[src/rtl/multdiv_seq.sv]
// Sequential signed multiply (radix-2 Booth) / divide (non-restoring) unit.
// A single WIDTH-bit carry-lookahead adder is shared by the MUL, DIV and FIX states.

module multdiv_cla16 (
  input  logic [15:0] i_a,
  input  logic [15:0] i_b,
  input  logic        i_cin,
  output logic [15:0] o_sum,
  output logic        o_cout
);
  logic [15:0] w_g, w_p;
  logic [16:0] w_c;

  assign w_g = i_a & i_b;
  assign w_p = i_a ^ i_b;

  // Four 4-bit groups; group carries come from group generate/propagate.
  always_comb begin
    logic [16:0] c;
    logic [3:0]  gg, gp;
    c  = '0;
    gg = '0;
    gp = '0;
    for (int k = 0; k < 4; k++) begin
      gg[k] = w_g[4*k+3] | (w_p[4*k+3] & w_g[4*k+2]) |
              (w_p[4*k+3] & w_p[4*k+2] & w_g[4*k+1]) |
              (w_p[4*k+3] & w_p[4*k+2] & w_p[4*k+1] & w_g[4*k]);
      gp[k] = &w_p[4*k +: 4];
    end
    c[0] = i_cin;
    for (int k = 0; k < 4; k++) begin
      for (int j = 1; j < 4; j++)
        c[4*k+j] = w_g[4*k+j-1] | (w_p[4*k+j-1] & c[4*k+j-1]);
      c[4*k+4] = gg[k] | (gp[k] & c[4*k]);
    end
    w_c = c;
  end

  assign o_sum  = w_p ^ w_c[15:0];
  assign o_cout = w_c[16];
endmodule

module multdiv_seq #(
  parameter int WIDTH = 32,
  parameter int ITER  = WIDTH
) (
  input  logic             clock,
  input  logic             reset,
  input  logic [WIDTH-1:0] data_operandA,
  input  logic [WIDTH-1:0] data_operandB,
  input  logic             ctrl_MULT,
  input  logic             ctrl_DIV,
  output logic [WIDTH-1:0] data_result,
  output logic             data_exception,
  output logic             data_resultRDY
);
  localparam int NS = WIDTH / 16;
  localparam int CW = $clog2(ITER + 1);
  localparam logic [WIDTH-1:0] MINV = {1'b1, {(WIDTH-1){1'b0}}};

  typedef enum logic [2:0] {S_IDLE, S_MUL, S_DIV, S_FIX, S_DONE} state_t;

  state_t           r_state;
  logic [CW-1:0]    r_cnt;
  logic [WIDTH-1:0] r_a, r_phi, r_plo, r_q, r_bm;
  logic             r_qm1, r_neg, r_dexc;
  logic [WIDTH:0]   r_rem;

  logic [WIDTH-1:0] w_add_a, w_add_b, w_sum;
  logic             w_add_ax, w_add_bx, w_add_cin, w_sumx;
  logic [NS:0]      w_c;
  logic [WIDTH:0]   w_rsh, w_phi_top;
  logic [WIDTH-1:0] w_absA, w_absB;
  logic             w_mexc;

  assign w_absA    = data_operandA[WIDTH-1] ? (~data_operandA + WIDTH'(1)) : data_operandA;
  assign w_absB    = data_operandB[WIDTH-1] ? (~data_operandB + WIDTH'(1)) : data_operandB;
  assign w_rsh     = {r_rem[WIDTH-1:0], r_q[WIDTH-1]};
  assign w_phi_top = {r_phi, r_plo[WIDTH-1]};
  assign w_mexc    = ~((&w_phi_top) | ~(|w_phi_top));

  // Operand steering for the shared adder; bit WIDTH is a one-bit sign extension.
  always_comb begin
    w_add_a   = '0;
    w_add_ax  = 1'b0;
    w_add_b   = '0;
    w_add_bx  = 1'b0;
    w_add_cin = 1'b0;
    case (r_state)
      S_MUL: begin
        w_add_a  = r_phi;
        w_add_ax = r_phi[WIDTH-1];
        case ({r_plo[0], r_qm1})
          2'b01: begin
            w_add_b  = r_a;
            w_add_bx = r_a[WIDTH-1];
          end
          2'b10: begin
            w_add_b   = ~r_a;
            w_add_bx  = ~r_a[WIDTH-1];
            w_add_cin = 1'b1;
          end
          default: ;
        endcase
      end
      S_DIV: begin
        w_add_a  = w_rsh[WIDTH-1:0];
        w_add_ax = w_rsh[WIDTH];
        if (!r_rem[WIDTH]) begin
          w_add_b   = ~r_bm;
          w_add_bx  = 1'b1;
          w_add_cin = 1'b1;
        end else begin
          w_add_b  = r_bm;
        end
      end
      S_FIX: begin
        w_add_a   = ~r_q;
        w_add_cin = 1'b1;
      end
      default: ;
    endcase
  end

  assign w_c[0] = w_add_cin;
  genvar gi;
  generate
    for (gi = 0; gi < NS; gi++) begin : g_cla
      multdiv_cla16 u_cla (
        .i_a   (w_add_a[16*gi +: 16]),
        .i_b   (w_add_b[16*gi +: 16]),
        .i_cin (w_c[gi]),
        .o_sum (w_sum[16*gi +: 16]),
        .o_cout(w_c[gi+1])
      );
    end
  endgenerate
  assign w_sumx = w_add_ax ^ w_add_bx ^ w_c[NS];

  always_ff @(posedge clock) begin
    if (reset) begin
      r_state        <= S_IDLE;
      r_cnt          <= '0;
      r_a            <= '0;
      r_phi          <= '0;
      r_plo          <= '0;
      r_qm1          <= 1'b0;
      r_rem          <= '0;
      r_q            <= '0;
      r_bm           <= '0;
      r_neg          <= 1'b0;
      r_dexc         <= 1'b0;
      data_result    <= '0;
      data_exception <= 1'b0;
      data_resultRDY <= 1'b0;
    end else begin
      data_resultRDY <= 1'b0;
      if (ctrl_MULT || ctrl_DIV) begin
        r_cnt <= '0;
        if (ctrl_MULT) begin
          r_state <= S_MUL;
          r_a     <= data_operandA;
          r_phi   <= '0;
          r_plo   <= data_operandB;
          r_qm1   <= 1'b0;
        end else begin
          r_state <= S_DIV;
          r_rem   <= '0;
          r_q     <= w_absA;
          r_bm    <= w_absB;
          r_neg   <= data_operandA[WIDTH-1] ^ data_operandB[WIDTH-1];
          r_dexc  <= (data_operandB == '0) ||
                     ((data_operandA == MINV) && (&data_operandB));
        end
      end else begin
        case (r_state)
          S_MUL: begin
            if (r_cnt == CW'(ITER)) begin
              r_state        <= S_DONE;
              data_result    <= r_plo;
              data_exception <= w_mexc;
              data_resultRDY <= 1'b1;
            end else begin
              r_phi <= {w_sumx, w_sum[WIDTH-1:1]};
              r_plo <= {w_sum[0], r_plo[WIDTH-1:1]};
              r_qm1 <= r_plo[0];
              r_cnt <= r_cnt + CW'(1);
            end
          end
          S_DIV: begin
            if (r_cnt == CW'(ITER)) begin
              r_state <= S_FIX;
            end else begin
              r_rem <= {w_sumx, w_sum};
              r_q   <= {r_q[WIDTH-2:0], ~w_sumx};
              r_cnt <= r_cnt + CW'(1);
            end
          end
          S_FIX: begin
            r_state        <= S_DONE;
            data_exception <= r_dexc;
            data_resultRDY <= 1'b1;
            data_result    <= r_dexc ? '0 : (r_neg ? w_sum : r_q);
          end
          S_DONE:  r_state <= S_IDLE;
          default: r_state <= S_IDLE;
        endcase
      end
    end
  end
endmodule
[config.mk]
export PLATFORM = asap7
export DESIGN_NAME = multdiv_seq
export DESIGN_NICKNAME = d
export VERILOG_FILES = /design/src/rtl/multdiv_seq.sv
export SDC_FILE = /design/constraint.sdc
export NUM_CORES = 1
export LEC_CHECK = 0
export BUFFER_PORTS_ARGS = -buffer_cell BUFx3_ASAP7_75t_R
export CAP_MARGIN = 20
export CORE_MARGIN = 1
export CORE_UTILIZATION = 56
export CORNER = TC
export DETAILED_ROUTE_END_ITERATION = 7
export PLACE_DENSITY = 0.8
export SYNTH_ARGS = -nofsm -noshare
export SYNTH_HDL_FRONTEND = slang
export SYNTH_SLANG_ARGS = --single-unit
[constraint.sdc]
# times in ps, capacitances in fF
create_clock -name clock -period 730 [get_ports clock]
set_input_delay 146 -clock clock [delete_from_list [all_inputs] [get_ports clock]]
set_output_delay 146 -clock clock [all_outputs]
set_load 0.5 [all_outputs]
==> results of run 1 <==
-- through the flow --
| step | worst slack [ps] | area, µm² | std cells | total power, µW |
|---|---|---|---|---|
| after floorplan | -41.1 | 235 | 1875 | 615 |
| after global placement | 7.52 | 241 | 2021 | 655 |
| after detailed placement | -0.443 | 241 | 2021 | 657 |
| after CTS | 0.976 | 249 | 2076 | 1020 |
| after global routing | -9.20 | 250 | 2080 | 1040 |
| final | 6.22 | 250 | 2080 | 1030 |
-- per-layer routing --
metal  vias to the layer above  wire length, µm
M5                           8              232
M4                         194             1040
M6                           2                6
M3                        1895             2900
M2                        9851             2110
M7                           -                0
M1                        6581                -
-- cell type report --
cell class | instances | area (µm²)
Fill cell | 2068 | 162
Tap cell | 150 | 4.37
Clock buffer | 50 | 8.38
Multi-Input combinational cell | 1304 | 145
Inverter | 165 | 7.30
Timing Repair Buffer | 168 | 15.3
Clock inverter | 4 | 0.335
Sequential cell | 239 | 69.7
-- path summary, 6_finish.rpt --
check | startpoint | slack, ps | endpoint
min reg2reg | r_plo[1] | 59 | r_plo[1]
min | r_plo[1] | 59 | r_plo[1]
max | r_state[0] | 6 | data_result[30]
max reg2reg | r_state[0] | 6 | data_result[30]
-- flip-flops by register name, summed over array words and instances (netlist names) --
register,count
r_neg,1
r_a,32
data_result,32
r_q,32
r_rem,33
r_bm,32
r_qm1,1
r_plo,32
data_exception,1
r_phi,32
r_cnt,6
data_resultRDY,1
r_state,3
r_dexc,1
-- critical path, cell delays in order (launching register included) --
cell      delay (ps)
DFFHQNx1          53
BUFx6f            26
BUFx6f            19
AO21x1            22
OAI22x1           15
AND2x2            26
FAx1              23
AND2x2            27
AO221x1           28
AO33x2            38
MAJx2             29
OA211x2           34
OR4x1             38
AO221x1           36
OA21x2            29
AOI221x1          21
FAx1              22
INVx1             20
FAx1              33
FAx1              62
AO21x1            29
AND3x1            18
OR3x1             28
OA211x2           35
-- cell families (layout without fill, tap and decap cells) --
logic type	Yosys count	in the layout	synth area share
XOR/XNOR	123	123	0.0845
adder cells (fa/ha/maj)	37	37	0.0283
AO/OA/AOI/OAI	552	552	0.280
buffers and inverters	332	387	0.0830
AND/OR/NAND/NOR	592	592	0.225
flip-flops	239	239	0.298
-- layout by cell type (no fill, tap or decap), types with 6 or more instances in the layout --
master | synthesis | layout
AO21x1 | 110 | 109
AND2x2 | 75 | 75
XOR2x2 | 54 | 54
DFFHQNx1 | 239 | 238
AO32x1 | 7 | 7
OAI21x1 | 17 | 17
NOR2x1 | 76 | 75
BUFx10 | 0 | 8
OA21x2 | 86 | 86
BUFx8 | 0 | 27
BUFx3 | 0 | 161
AOI211x1 | 37 | 37
OR4x1 | 20 | 20
OR5x1 | 7 | 7
AO22x1 | 10 | 10
AND5x1 | 6 | 6
XNOR2x2 | 69 | 69
OA211x2 | 167 | 167
OAI22x1 | 42 | 42
INVx1 | 165 | 161
BUFx2 | 167 | 6
OR3x1 | 127 | 126
AND3x1 | 31 | 31
FAx1 | 24 | 24
AO221x1 | 39 | 39
AOI21x1 | 8 | 8
MAJx2 | 13 | 13
NAND2x1 | 197 | 195
OR2x2 | 39 | 39
AND4x1 | 14 | 14
OA33x2 | 20 | 20
-- timing repair --
action                                  4_1_cts  5_1_grt
pin swaps                                     3       17
cloned                                        0        1
setup buffers                                 1        3
endpoints found under the setup margin        2       19
gates resized for setup                       1        7
-- power groups by stage --
stage / logic, µW / clock network (µW) / registers [µW]
2_1_floorplan: 176 / 0 / 439
3_3_place_gp: 210 / 0 / 445
3_5_place_dp: 212 / 0 / 445
4_1_cts: 212 / 372 / 433
5_1_grt: 224 / 386 / 433
6_report: 217 / 375 / 433
==> reports/qor.yml, run 1 <==
finish:
  utilization: 0.607
  nets: 1999
  drive_above_1_share: 0.394
  num_antenna_cells: 0
  syn2layout_area_growth_pct: 7.08
min_path:
  hp-class: "reg2reg"
  min_path_cells: 1
clock_network:
  cts.sinks: 239
  htreeDepth: 1
  cts_tree: "done"
  ctsHoldBuffers: 0
  clk_latency_ps: 110
  clockRootBuffer: "BUFx4"
  path_clk_slew_ps: 16
  cts_max_path_buffers: 3
  numCtsBuffers: 29
route:
  drtIter0Drc: 515
  via_count: 18500
  wl_per_cell_um: 3.03
  ant_nets: 0
  drcViolationCount: 0
  drt-pass1-iter-count: 4
  drt-total-wl_mm: 6.29
  viasPerCell: 8.91
power:
  peakVddDrop_mv: 1.56
  clkPwrFrac: 0.366
  pwr-share-comb: 0.212
  switching_power_uw: 287
  intPower_uw: 738
  powerDensity_mw_per_mm2: 4100
  seqPwrFrac: 0.422
  switching_share: 0.280
  power.leakage_uw: 0.228
timing:
  hold_viol_final: 0
  rsz0062_at_grt: "yes"
  hold_ws_ps: 59.1
  report.final.slew_viol_count: 0
  relSlewSlack: 0.183
  max_slew.worst_pin.slew_ps: 261
  max_clock_freq_ghz: 1.38
  fin_skew_ps: 11.8
  fin_crit_ps: 724
  fin_setup_tns_ps: 0
  fin_crit_sh: 0.991
  setup_viol: 0
synthesis:
  ys_seq_area_frac: 0.298
  yosysMostFrequentCell: "DFFHQNx1"
  ys_top_cells_by_area: "DFFHQNx1 (30%), OA211x2 (8.3%), NAND2x1 (7.4%)"
  synthFlopType: "DFFHQNx1"
  yosys_warnings: 1
  syn_inst: 1875
  synth.top_cell.area_share: 0.298
  async_flop_share: 0
  post-synth-top-area-cell: "DFFHQNx1"
  avgSynthCellArea_um2: 0.125
  synth_cell_types: 32
  synth_common_cells: "DFFHQNx1 (239), NAND2x1 (197), BUFx2 (167), OA211x2 (167), INVx1 (165)"
  synth-seq-cells: 239
  syn_nets: 1967
  synth_area_um2: 234
floorplanning:
  io_pins: 102
  die_area_um2: 503
  die_x_um: 22.4
  floorplan.rows: 75
  start_util: 0.567
  core_um2: 412
  die_h_um: 22.4
critical_path:
  crit_path_start_kind: "flip-flop"
  setup.worst_path.end_class: "flip-flop"
  required_ps: 828
  criticalPathCategory: "reg2reg"
  r2r_cells: 23
  crit_arrival_ps: 822
  crit_fanout: 8
place:
  hpwl_mm: 4.55
  io_buffers: 101
  place_congestion: 0.679
global_routing:
  grt_util_m4: 0.0475
  use_m3: 0.281
  grt.busiest_layer: "M2"
  grt_pass1_vias: 15800
  gr-total-overflow: 0
  grt_max_degree: 87
  m2_usage: 0.345
  grt_use_total: 0.145
  grt_pass1_wl_mm: 9.15
outcome:
  status: "complete, no violations"
flow_run:
  maxCapViolCount: 0
No activity file was read; power rests on OpenSTA's default activity.
==> run 2: changes to the inputs <==
CORE_ASPECT_RATIO = 0.6   (was default)
CORE_UTILIZATION = 35   (was 56)
PLACE_DENSITY = 0.56   (was 0.8)
clock period = 630 ps   (was 730 ps; I/O delays follow)
==> reports/qor.yml, run 2 (synthesized netlist as in run 1, its figures left out) <==
critical_path:
  required_ps: 706
  crit_path_start_kind: "flip-flop"
  crit_path_max_incr_delay_ps: 66
  critPathBufInv: 2
  worstReg2RegEnd: "data_result[30]"
  setup.worst_path.end_class: "flip-flop"
  crit_fanout: 7
  r2r_start: "r_state[0]"
  criticalPathCategory: "reg2reg"
  crit_slowest_cell: "FAx1"
  critical_path.cell_chain: "BUFx6f, NOR2x2, AO21x1, OAI22x1, AND2x2, FAx1, AND2x2, AO221x1, AO33x2, MAJx2, OA211x2, OR4x1, AO221x1, OA21x2, AOI221x1, FAx1, INVx1, FAx1, FAx1, AO21x1, AND3x1, OR3x1, OA211x2"
  crit_family: "compound AO/OA/AOI/OAI gates"
  cpMostUsedCell: "FAx1"
  crit_arrival_ps: 787
  reg2reg_setup_slack_ps: -81
  r2r_cells: 23
timing:
  max_slew.worst_pin.slew_ps: 246
  fin_ws_ps: -81.1
  relSlewSlack: 0.230
  report.final.slew_viol_count: 0
  max_clock_freq_ghz: 1.41
  rsz0062_at_grt: "yes"
  hold_viol_final: 0
  fin_crit_ps: 711
  setup_viol: 42
  fin_crit_sh: 1.13
  hold_ws_ps: 58.9
  fin_skew_ps: 9.21
clock_network:
  clockRootBuffer: "BUFx8"
  clk_latency_ps: 88
  htreeDepth: 1
  numCtsBuffers: 14
  cts.sinks: 239
  path_clk_slew_ps: 19
  cts_tree: "done"
  cts_max_path_buffers: 3
  ctsHoldBuffers: 0
finish:
  final_common_cell: "BUFx3"
  regMostFlops: "r_rem"
  syn2layout_area_growth_pct: 11.8
  num_antenna_cells: 0
  largest_reg_flops: 33
  drive_above_1_share: 0.427
  nets: 2111
  final_cell_mix: "BUFx3 (270), DFFHQNx1 (238), NAND2x1 (195)"
min_path:
  hp-class: "reg2reg"
  min_path_cells: 1
  min_from: "r_plo[1]"
  hold_end: "r_plo[1]"
route:
  drcViolationCount: 0
  via_count: 19100
  viasPerCell: 8.66
  drt-total-wl_mm: 7.66
  ant_nets: 0
  drt-pass1-iter-count: 4
  drtIter0Drc: 617
  wl_per_cell_um: 3.47
place:
  io_buffers: 101
  pre_cts_ws_ps: -89.3
  place_congestion: 0.629
  hpwl_mm: 5.86
global_routing:
  gr-total-overflow: 0
  grt_pass1_wl_mm: 10.6
  m2_usage: 0.302
  grt_use_total: 0.114
  use_m3: 0.174
  grt_pass1_vias: 15900
  grt_max_degree: 77
  grt_util_m4: 0.0731
  grt.busiest_layer: "M2"
outcome:
  status: "finished, violations left"
  violations: "negative setup slack"
floorplanning:
  floorplan.rows: 73
  die_x_um: 35.4
  die_h_um: 22.0
  core_um2: 657
  io_pins: 102
  die_area_um2: 778
  start_util: 0.356
power:
  power.leakage_uw: 0.251
  peakVddDrop_mv: 2.34
  powerDensity_mw_per_mm2: 4480
flow_run:
  maxCapViolCount: 0
## run 2: cell types whose count changed in the layout (fill, tap and decap cells not counted), moves of 3 or more
cell     previous run  this run
BUFx16f             1        12
BUFx4f              5         2
INVx2               2         8
BUFx6f              5        22
BUFx2               6         1
INVx1             161       153
BUFx8              27         3
INVx3               5         2
BUFx10              8         4
BUFx4               3         0
BUFx3             161       270
## run 2: power by group
part,internal (µW),switching (µW),total (µW)
logic,139,147,287
registers,475,22.4,498
clock network,215,170,385
## run 2: area by class of cell
cell class | instances | area, µm²
fillers | 3136 | 396
multi-input cells | 1304 | 145
flip-flops and latches | 239 | 69.7
repair buffers | 295 | 27.4
inverters | 165 | 7.48
clock buffers | 22 | 6.28
well taps | 183 | 5.34
clock inverters | 2 | 0.219
## run 2: per-layer routing
| metal | vias up | wire, µm |
|---|---|---|
| M7 | - | 0 |
| M6 | 0 | 11 |
| M5 | 4 | 154 |
| M4 | 140 | 1400 |
| M3 | 1565 | 2850 |
| M2 | 10600 | 3240 |
| M1 | 6789 | - |
## run 2: what timing repair did
| action | 4_1_cts | 5_1_grt |
|---|---|---|
| setup buffers | 17 | 12 |
| gates resized for setup | 12 | 17 |
| cloned | 0 | 0 |
| pin swaps | 35 | 25 |
| endpoints found under the setup margin | 44 | 54 |
## run 2: per-stage QoR
step           std cells  utilization  power (µW)  area [µm²]  setup TNS [ps]
6_report            2210        0.398        1170         261           -1567
5_1_grt             2210        0.398        1190         261           -2178
4_1_cts             2206        0.396        1170         260           -1232
3_5_place_dp        2170        0.384         789         252           -1918
3_3_place_gp        2170        0.384         788         252           -1993
2_1_floorplan       1875            -         713         235           -4009
## run 2: how the worst max path moves through the flow
stage | from | endpoint | slack (ps) | cells past startpoint
finish | r_state[0] | data_result[30] | -81 | 23
global placement | r_state[0] | data_result[22] | -95 | 23
detailed placement | r_state[0] | data_result[22] | -89 | 23
global route | r_state[0] | data_result[30] | -95 | 23
floorplan | r_qm1 | data_result[30] | -141 | 25
CTS | r_state[0] | data_result[30] | -76 | 23
==> run 3: changes to the inputs <==
clock period = 570 ps   (was 630 ps; I/O delays follow)
==> reports/qor.yml, run 3 (synthesized netlist as in run 1, its figures left out) <==
clock_network:
  clockRootBuffer: "BUFx8"
  numCtsBuffers: 15
  cts.sinks: 239
  cts_tree: "done"
  clk_latency_ps: 86
  path_clk_slew_ps: 18
  ctsHoldBuffers: 0
  cts_max_path_buffers: 3
  htreeDepth: 1
critical_path:
  setup.worst_path.end_class: "flip-flop"
  crit_path_start_kind: "flip-flop"
  worstReg2RegEnd: "r_q[0]"
  r2r_cells: 23
  criticalPathCategory: "reg2reg"
  required_ps: 642
  crit_arrival_ps: 794
  reg2reg_setup_slack_ps: -152
  r2r_start: "r_state[0]"
  crit_fanout: 5
min_path:
  min_from: "r_plo[1]"
  min_path_cells: 1
  hp-class: "reg2reg"
  hold_end: "r_plo[1]"
global_routing:
  grt_use_total: 0.115
  grt_max_degree: 68
  grt_pass1_vias: 16200
  grt_pass1_wl_mm: 10.7
  gr-total-overflow: 0
timing:
  fin_crit_ps: 722
  hold_ws_ps: 58.3
  fin_ws_ps: -152
  setup_viol: 69
  report.final.slew_viol_count: 0
  max_clock_freq_ghz: 1.38
  relSlewSlack: 0.361
  fin_skew_ps: 8.13
  max_slew.worst_pin.slew_ps: 204
  hold_viol_final: 0
  rsz0062_at_grt: "yes"
  fin_crit_sh: 1.27
route:
  wl_per_cell_um: 3.38
  via_count: 19400
  wl_m3_mm: 2.91
  viasPerCell: 8.51
  wl_m4_mm: 1.28
  drt-total-wl_mm: 7.71
  drt-pass1-iter-count: 5
  drtIter0Drc: 553
  ant_nets: 0
  wl_m2_mm: 3.39
  drcViolationCount: 0
floorplanning:
  io_pins: 102
  floorplan.rows: 73
  die_x_um: 35.4
  die_area_um2: 778
  start_util: 0.356
  die_h_um: 22.0
  core_um2: 657
place:
  io_buffers: 101
  place_congestion: 0.639
  dpl-instance-area_um2: 259
  hpwl_mm: 5.96
finish:
  num_antenna_cells: 0
  fill_cells: 3203
  regMostFlops: "r_rem"
  nets: 2186
  fin_area_um2: 267
  syn2layout_area_growth_pct: 14.4
  largest_reg_flops: 33
  final_cell_mix: "BUFx3 (345), DFFHQNx1 (238), NAND2x1 (195)"
  final_common_cell: "BUFx3"
  drive_above_1_share: 0.450
  utilization: 0.407
flow_run:
  maxCapViolCount: 0
power:
  peakVddDrop_mv: 1.93
  powerDensity_mw_per_mm2: 4780
  total_power_uw: 1280
  power.leakage_uw: 0.261
outcome:
  violations: "negative setup slack"
  status: "finished, violations left"
[run 3: cell type report]
cell class                 count  area, µm²  share of cell area
timing repair buffer         369       33.7               0.126
multi-input combinational   1304        145               0.542
tap                          183       5.34              0.0200
clock inverter                 5      0.802             0.00300
clock buffer                  20       5.28              0.0198
inverter                     165       7.51              0.0281
sequential                   239       69.7               0.261
[run 3: how the worst max path moves through the flow]
stage / startpoint / to / slack [ps] / cells past startpoint
detailed placement: r_state[0] / data_result[30] / -152 / 21
global placement: r_state[0] / r_q[0] / -150 / 22
CTS: r_state[0] / data_result[30] / -144 / 21
floorplan: r_qm1 / data_result[30] / -201 / 25
global route: r_state[0] / data_result[30] / -170 / 21
finish: r_state[0] / r_q[0] / -152 / 23
[run 3: routing by layer]
metal	up-vias	global-route usage	part of all wire
M3	1565	0.177	0.38
M1	6941	-	-
M7	-	0	0
M2	10800	0.314	0.44
M4	125	0.0639	0.17
M6	0	0	0
M5	4	0.0107	0.017
[run 3: worst max-delay path: stages (launching register included)]
cell and delay (ps):
DFFHQNx1 73, BUFx3 29, AND3x1 26, AO32x1 31
FAx1 23, AND2x2 27, AO221x1 28, AO33x2 38
MAJx2 28, OA211x2 36, OR4x1 38, AO221x1 36
OA21x2 28, AOI221x1 21, FAx1 22, INVx1 20
FAx1 32, BUFx3 28, MAJx2 26, MAJx2 28
XNOR2x2 32, NOR2x2 13, AOI21x1 16, OA211x2 29
[run 3: report_power, final]
group / internal (µW) / switching [µW] / total (µW)
clock network: 202 / 198 / 399
registers: 526 / 23.7 / 549
logic: 162 / 167 / 329
[run 3: per-stage QoR]
step | setup TNS [ps] | worst slack [ps] | std cells
CTS | -4985 | -144 | 2278
global route | -6786 | -170 | 2285
finish | -5510 | -152 | 2285
global placement | -5649 | -150 | 2246
detailed placement | -5705 | -152 | 2246
floorplan | -8269 | -201 | 1875
[run 3: timing repair]
item,4_1_cts,5_1_grt
resized for setup,19,22
pin swaps,35,22
setup buffers,18,16
setup endpoints to repair,67,77
